$ cat src/rtl/series_adder_frame_loader.sv
// Packs M 32-bit operand words into M*32-bit frames through a ping-pong double buffer.
// Optional short-frame close with zero padding: define FRAME_ZERO_PAD_EN.
module series_adder_frame_loader #(
    parameter int unsigned M = 32
) (
    input  logic            clk,
    input  logic            rst_p,
    input  logic [31:0]     s_data_i,
    input  logic            s_vld_i,
    input  logic            s_last_i,
    output logic            s_rdy_o,
    output logic [M*32-1:0] frame_o,
    output logic            frame_vld_o,
    input  logic            frame_rdy_i,
    output logic [15:0]     frame_cnt_o,
    output logic [1:0]      fill_o
);

    localparam int unsigned CW = (M > 1) ? $clog2(M) : 1;
    localparam logic [CW-1:0] LastSlot = CW'(M - 1);

    logic [M*32-1:0] bufs_q [2];
    logic [1:0]      full_q, full_d;
    logic            wr_sel_q, wr_sel_d;
    logic            rd_sel_q, rd_sel_d;
    logic [CW-1:0]   word_ctr_q, word_ctr_d;
    logic [15:0]     frame_cnt_q, frame_cnt_d;
    logic            accept, close, xfer;

`ifdef FRAME_ZERO_PAD_EN
    assign close = accept && ((word_ctr_q == LastSlot) || s_last_i);
`else
    logic unused_last;
    assign unused_last = s_last_i;
    assign close = accept && (word_ctr_q == LastSlot);
`endif

    assign accept = s_vld_i && !full_q[wr_sel_q];
    assign xfer   = full_q[rd_sel_q] && frame_rdy_i;

    // Close and transfer always hit different buffers, so both may apply in one cycle.
    always_comb begin
        full_d      = full_q;
        wr_sel_d    = wr_sel_q;
        rd_sel_d    = rd_sel_q;
        word_ctr_d  = word_ctr_q;
        frame_cnt_d = frame_cnt_q;
        if (close) begin
            full_d[wr_sel_q] = 1'b1;
            wr_sel_d         = ~wr_sel_q;
            word_ctr_d       = '0;
        end else if (accept) begin
            word_ctr_d = word_ctr_q + CW'(1);
        end
        if (xfer) begin
            full_d[rd_sel_q] = 1'b0;
            rd_sel_d         = ~rd_sel_q;
            frame_cnt_d      = frame_cnt_q + 16'd1;
        end
    end

    always_ff @(posedge clk) begin
        if (rst_p) begin
            full_q      <= '0;
            wr_sel_q    <= 1'b0;
            rd_sel_q    <= 1'b0;
            word_ctr_q  <= '0;
            frame_cnt_q <= '0;
        end else begin
            full_q      <= full_d;
            wr_sel_q    <= wr_sel_d;
            rd_sel_q    <= rd_sel_d;
            word_ctr_q  <= word_ctr_d;
            frame_cnt_q <= frame_cnt_d;
        end
    end

    always_ff @(posedge clk) begin
`ifdef FRAME_ZERO_PAD_EN
        if (rst_p) begin
            bufs_q[0] <= '0;
            bufs_q[1] <= '0;
        end else begin
            if (xfer) begin
                bufs_q[rd_sel_q] <= '0;
            end
            if (accept) begin
                bufs_q[wr_sel_q][{word_ctr_q, 5'd0} +: 32] <= s_data_i;
            end
        end
`else
        if (accept) begin
            bufs_q[wr_sel_q][{word_ctr_q, 5'd0} +: 32] <= s_data_i;
        end
`endif
    end

    assign s_rdy_o     = !full_q[wr_sel_q];
    assign frame_o     = bufs_q[rd_sel_q];
    assign frame_vld_o = full_q[rd_sel_q];
    assign frame_cnt_o = frame_cnt_q;
    assign fill_o      = {1'b0, full_q[0]} + {1'b0, full_q[1]};

endmodule

$ cat config.mk
export PLATFORM = ihp-sg13g2
export DESIGN_NAME = series_adder_frame_loader
export DESIGN_NICKNAME = d
export VERILOG_FILES = /design/src/rtl/series_adder_frame_loader.sv
export SDC_FILE = /design/constraint.sdc
export NUM_CORES = 2
export LEC_CHECK = 0
export BUFFER_PORTS_ARGS = -buffer_cell sg13g2_buf_2
export CAP_MARGIN = 30
export CORE_MARGIN = 25
export CORE_UTILIZATION = 25
export DETAILED_ROUTE_END_ITERATION = 10
export HOLD_SLACK_MARGIN = 0.05
export PLACE_DENSITY = 0.49
export SYNTH_ARGS = -nofsm -noshare
export SYNTH_HDL_FRONTEND = slang
export SYNTH_SLANG_ARGS = --single-unit
$ cat constraint.sdc
create_clock -name clk -period 3.67 [get_ports clk]
set_input_delay 0.367 -clock clk [delete_from_list [all_inputs] [get_ports clk]]
set_output_delay 0.367 -clock clk [all_outputs]
set_load 0.005 [all_outputs]
After elaboration in Yosys (flattened, before gate mapping)

Memory sizes are Yosys's and may differ from the RTL's. A register that Yosys moved wholly into a read port is not among the register bits.
Cells that the tools add are included.

Flip-flop bits (word level): 25
Logic and storage cells: 43
RAM bits: 2,048
Memories kept: 1
Bits of input ports: 37
Output and inout port bits: 1,044

Bitwise logic cells: 5
Magnitude comparators: 4
Reductions and logical operators: 7
Shifts and indexed selects: 2
Mux-type cells: 14
Equal/unequal tests: 1
$add $sub $neg: 4

Memories:

| memory | depth | width | rd ports | clocked after memory_dff | write ports | RTL line | RTL |
|---|---|---|---|---|---|---|---|
| bufs_q | 2     | 1,024 | 1        | 1                        | 1           | 22       | `logic [M*32-1:0] bufs_q [2];` |

Operators by type and width:

| operator                                                                      | count |
|---|---|
| 1024-bit two-way mux                                                          | 1 |
| 32-bit by 12-bit variable shift with 1024-bit output (first input constant)   | 1 |
| 32-bit by 12-bit variable part select with 1024-bit output                    | 1 |
| 16-bit by 1-bit adder with 16-bit output (second input constant)              | 1 |
| 10-bit negation with 12-bit output                                            | 1 |
| 1-bit two-way mux                                                             | 9 |
| 5-bit by 1-bit adder with 5-bit output (second input constant)                | 1 |
| 5-bit equality test (second input constant)                                   | 1 |
| 1-bit logical AND                                                             | 5 |
| 1-bit by 2-bit less-than comparator with 1-bit output (second input constant) | 2 |
| 2-bit two-way mux                                                             | 2 |
| 1-bit by 1-bit adder with 2-bit output                                        | 1 |
| 2-bit AND                                                                     | 1 |
| 1-bit demux with 1-bit select                                                 | 2 |
| 1-bit greater-or-equal comparator (second input constant)                     | 2 |
| 1-bit inverter                                                                | 2 |
| 2-bit inverter                                                                | 1 |
| 2-bit OR                                                                      | 1 |
| 2-bit OR reduction                                                            | 1 |
| 1-bit logical NOT                                                             | 1 |

Logic depth before layout (Yosys ltp)

Word-level depth: 8
Gate-level depth with buffers: 11
Depth with buffers taken out: 4

Worst setup path after synthesis

No wires, ideal clock.

Path kind: input-to-reg
From: in s_vld_i
To: mem bufs_q[0][672] in the netlist's numbering
Slack: 2.237 ns
Arrival time: 1.311 ns
Buffers on the path: 6
Cell stages on the path: 10
Required time: 3.548 ns
Setup time: 0.122 ns
Cells stage by stage: buf_4 nor2b_1 buf_4 nand3_1 buf_4 buf_8 nor2_1 buf_8 buf_8 mux2_1

Cells in the longest elaborated chain, start to end: 3

RTL lines:

| item                                       | RTL line | RTL |
|---|---|---|
| start: declaration                         | 9        | `input logic s_vld_i,` |
| 1-bit logical AND                          | 38       | `assign accept = s_vld_i && !full_q[wr_sel_q];` |
| 1-bit two-way mux                          | 92       | `if (accept) begin` |
| 1024-bit two-way mux (not written as such) | 93       | `bufs_q[wr_sel_q][{word_ctr_q, 5'd0} +: 32] <= s_data_i;` |
| end: declaration                           | 22       |  |

No other way between the ends.

Worst setup path in the final report

From: reg word_ctr_q[4]
To: mem bufs_q[1][942] in the netlist's numbering

Cells in the longest elaborated chain, start to end: 3
Elaborated cells between the ends (all ways): 4
Those cells by class: add/sub: 1; shift: 2; mux: 1

RTL lines:

| item                                                 | RTL line | RTL |
|---|---|---|
| start: declaration                                   | 26       | `logic [CW-1:0] word_ctr_q, word_ctr_d;` |
| start signal: assignment                             | 73       | `word_ctr_q <= word_ctr_d;` |
| 10-bit negation with 12-bit output (*)               | 93       |  |
| 32-bit by 12-bit variable shift with 1024-bit output | 93       |  |
| 1024-bit two-way mux (not written as such)           | 93       |  |

Every way passes the cells marked *; elsewhere a longest branch is shown, timed or not.

==> results by group <==
Die
  – Placeable Area: 705,000 sq um
  – Tap Count: 0
  – Std cell rows: between 200 and 250
  – IO Count: between 1,000 and 1,500
  – Die Area: approximately 790,000 sq um
  – Initial Util: ~25%
  – Chip width: just under 900 microns
  – Die span in y: 891 microns

Worst setup path
  – Most frequent CP cell: buf_1
  – Worst r2r src: word_ctr_q[4]
  – CP Data Arrival Time: around 3200 ps
  – Critical path startpoint: word_ctr_q[4]
  – CP Capture Type: flop
  – Worst R2R End: bufs_q[1][942]
  – Crit path largest cell delay: roughly 1000 ps
  – Worst endpoint required time: 4050 ps
  – Critical Path, Cell by Cell: buf_1, or2_1, buf_1, buf_1, o21ai_1, buf_4, nor2_1, mux2_1
  – FF-to-FF path depth: 8
  – Crit Path Category: flop to flop
  – CP max FO: 8
  – Reg-to-reg setup timing slack: about 860 ps
  – CP Launch Type: flop
  – CP max stage cell: o21ai_1

Place
  – Placement Cell Area: approximately 200,000 sq um
  – Dpl hpwl: around 430,000 microns
  – GPL Wtd Cong: about 0.57
  – Placed insts: ~11,000
  – Port Buffers: between 1,000 and 1,500

Min path
  – WHS Path Cells: 2
  – Worst hold start: bufs_q[1][671]
  – Worst Hold End: bufs_q[1][671]
  – Worst hold path type: flop to flop

Route
  – WL/cell: 45.2 microns
  – Total routed wirelength: 530,000 microns
  – Residual DRC count: 0
  – Final ANT Viol Nets: 0
  – DRT iter0 DRCs: roughly 2,800
  – Length of the first detailed-routing pass in iterations: 5
  – Drt via density: ~5.6
  – Via count: 65,200

Layout
  – Fraction of layout cells with a size suffix above 1: 14.4%
  – Area growth, synth to finish: 22.7%
  – Fill count: 45,600
  – Final Instance Area: roughly 220,000 sq um
  – Final std cells w/o fill: 11,700
  – Nets: about 12,000

GRT
  – Gr ovfl total: 0
  – Vias in the first global route: roughly 70,000
  – Total GRT Usage: under 10%
  – Largest net degree at the start of global routing: 17
  – Initial antenna violation count: 16
  – First-pass GRT wire length: 698,000 microns

CTS
  – H-tree levels: 6
  – CTS tree: done
  – CTS buffer count: between 300 and 400
  – Clock latency on the worst-skew pair: roughly 500 ps
  – Setup bufs post-CTS: 0
  – Clock transition at path regs: 30 ps
  – Clock Path Buffers: 4
  – CTS sink count: slightly above 2,000
  – Clk root buf: buf_16

STA
  – Setup TNS: 0 ps
  – Pins Over Slew Limit: 0
  – Max-fanout violation count: 4
  – Slew HR: around 46%
  – Setup Viol. Count Final: 0
  – Setup skew after layout: between 20 and 25 ps
  – Worst-margin pin slew: 1350 ps
  – Peak Freq: ~360 MHz
  – Tmin final: 2810 ps
  – Fin crit share: 76.5%
  – Final hold violation count: 0
  – Unrepaired setup endpoints after global routing: no

Synth
  – Area share of the largest cell type after synthesis: a little under three fifths
  – Post-synth top area cell: dfrbpq_1
  – Post-Syn Instances: around 7,900
  – Post-Syn Area: between 150,000 and 200,000 sq um
  – Seq/Total Area, Yosys: between 50 and 60%
  – Synth top area cells: dfrbpq_1 58%, mux2_1 23%, nand2_1 4.6%
  – FF+latch count, synth: 2,074
  – Ys Warns: 1
  – Mean post-synth cell area: ~22 sq um
  – Cell variety after synth: 36

Power
  – Lkg Pwr: about 32 uW
  – Max VDD drop: 35,600 uV
  – PwrDens: 258 nW/um^2

Run status
  – Violated checks: max-fanout violations
  – Status: finished with violations

Flow run
  – Max-Cap Viols: 0
## flip-flops by register name, indices dropped and copies added, names as in the netlist, named ones only
register / count
bufs_q: 2048
frame_cnt_o: 16
word_ctr_q: 5
full_q: 2
rd_sel_q: 1
wr_sel_q: 1
## how the worst max path moves through the flow
stage,to,slack (ps),cells after the start
2_1_floorplan,bufs_q[0][672],2240,10
3_3_place_gp,bufs_q[1][718],510,8
3_5_place_dp,bufs_q[0][718],530,8
4_1_cts,bufs_q[1][974],570,8
5_1_grt,bufs_q[0][590],400,8
6_report,bufs_q[1][942],860,8
## placed cells by master, fill, tap and decap left out, drive strengths merged
cell and count:
nand2b 6, nand4 18, and4 4, xor2 7, o21ai 839, xnor2 8, and3 5, nand3 13
tiehi 2074, nor2 555, nand2 1129, nor3 22, inv 41, nand3b 6, antennanp 6, nor2b 8
buf 2488, and2 5, or3 13, a21o 1, or4 9, dfrbpq 2074, or2 20, dlygate4sd3 23
mux2 2306, a21oi 42, nor4 5
## layout make-up
cell class / instances / area, sq um / area share [%]
Antenna cell: 6 / 32.7 / 0.0151
Sequential cell: 2074 / 102000 / 46.9
Inverter: 39 / 216 / 0.0996
Timing Repair Buffer: 2121 / 18200 / 8.40
Tie cell: 2074 / 15100 / 6.94
Clock inverter: 2 / 12.7 / 0.00586
Multi-Input combinational cell: 5021 / 64000 / 29.5
Clock buffer: 390 / 17700 / 8.15
## synthesized netlist by cell type
library cell  number
mux2_1          2276
dfrbpq_1        2074
nand2_1         1127
o21ai_1          839
nor2_1           553
buf_4            291
buf_2            208
buf_1            160
buf_8            128
inv_1             37
a21oi_2           30
mux2_2            30
nor3_1            22
or2_1             20
nand4_1           18
buf_16            13
nand3_1           13
or3_1             13
a21oi_1           12
or4_1              9
nor2b_1            8
xnor2_1            8
xor2_1             7
nand2b_1           6
nand3b_1           6
and3_1             5
and2_1             4
and4_1             4
nor4_1             3
inv_2              2
nand2_2            2
nor2_2             2
nor4_2             2
a21o_1             1
and2_2             1
tiehi              1
## per-layer routing
metal	share of wire, %	wire length [microns]	track usage, %	up-vias
Metal5	0.068	359	0.0156	-
Metal4	1.0	5530	0.0341	8
Metal3	50	266000	15.2	561
Metal2	49	258000	18.0	30400
Metal1	-	-	-	34200
## what timing repair did
| item | in CTS | in global routing |
|---|---|---|
| endpoints found under the hold margin | 71 | 1 |
| hold buffers | 22 | 1 |
| gates resized for setup | 0 | 0 |
## through the flow
| step | hold slack [ps] | worst slack, ps | power (uW) | utilization [%] |
|---|---|---|---|---|
| 2_1_floorplan | 262 | 2240 | 32100 | - |
| 3_3_place_gp | 271 | 508 | 33000 | 28.2 |
| 3_5_place_dp | 275 | 529 | 33000 | 28.2 |
| 4_1_cts | 51.3 | 566 | 56100 | 30.7 |
| 5_1_grt | 129 | 404 | 57200 | 30.7 |
| 6_report | 278 | 861 | 55900 | 30.7 |
## critical path: cells and delay by family (launching register included)
family,cells,cell delay [ps]
compound gates,1,1040
simple gates,2,300
mux,1,120
buf+inv,4,980
flops,1,230
## cells by family (layout without fill, tap and decap cells)
family	after synthesis	count (layout)	share of synthesized area, %
DFF	2074	2074	57.5
AOI/OAI and AO/OA	882	882	4.62
other	1	2080	0.00411
buffers and inverters	839	2552	6.28
and+or+nand+nor	1818	1818	7.74
muxes	2306	2306	23.7
xor gates and xnor gates	15	15	0.123
## power breakdown
part	total [uW]	switching, uW	internal, uW
Clock	23200	7770	15400
Combinational	1730	1310	425
Sequential	31000	69.3	30900
No activity file was read; power rests on OpenSTA's default activity.
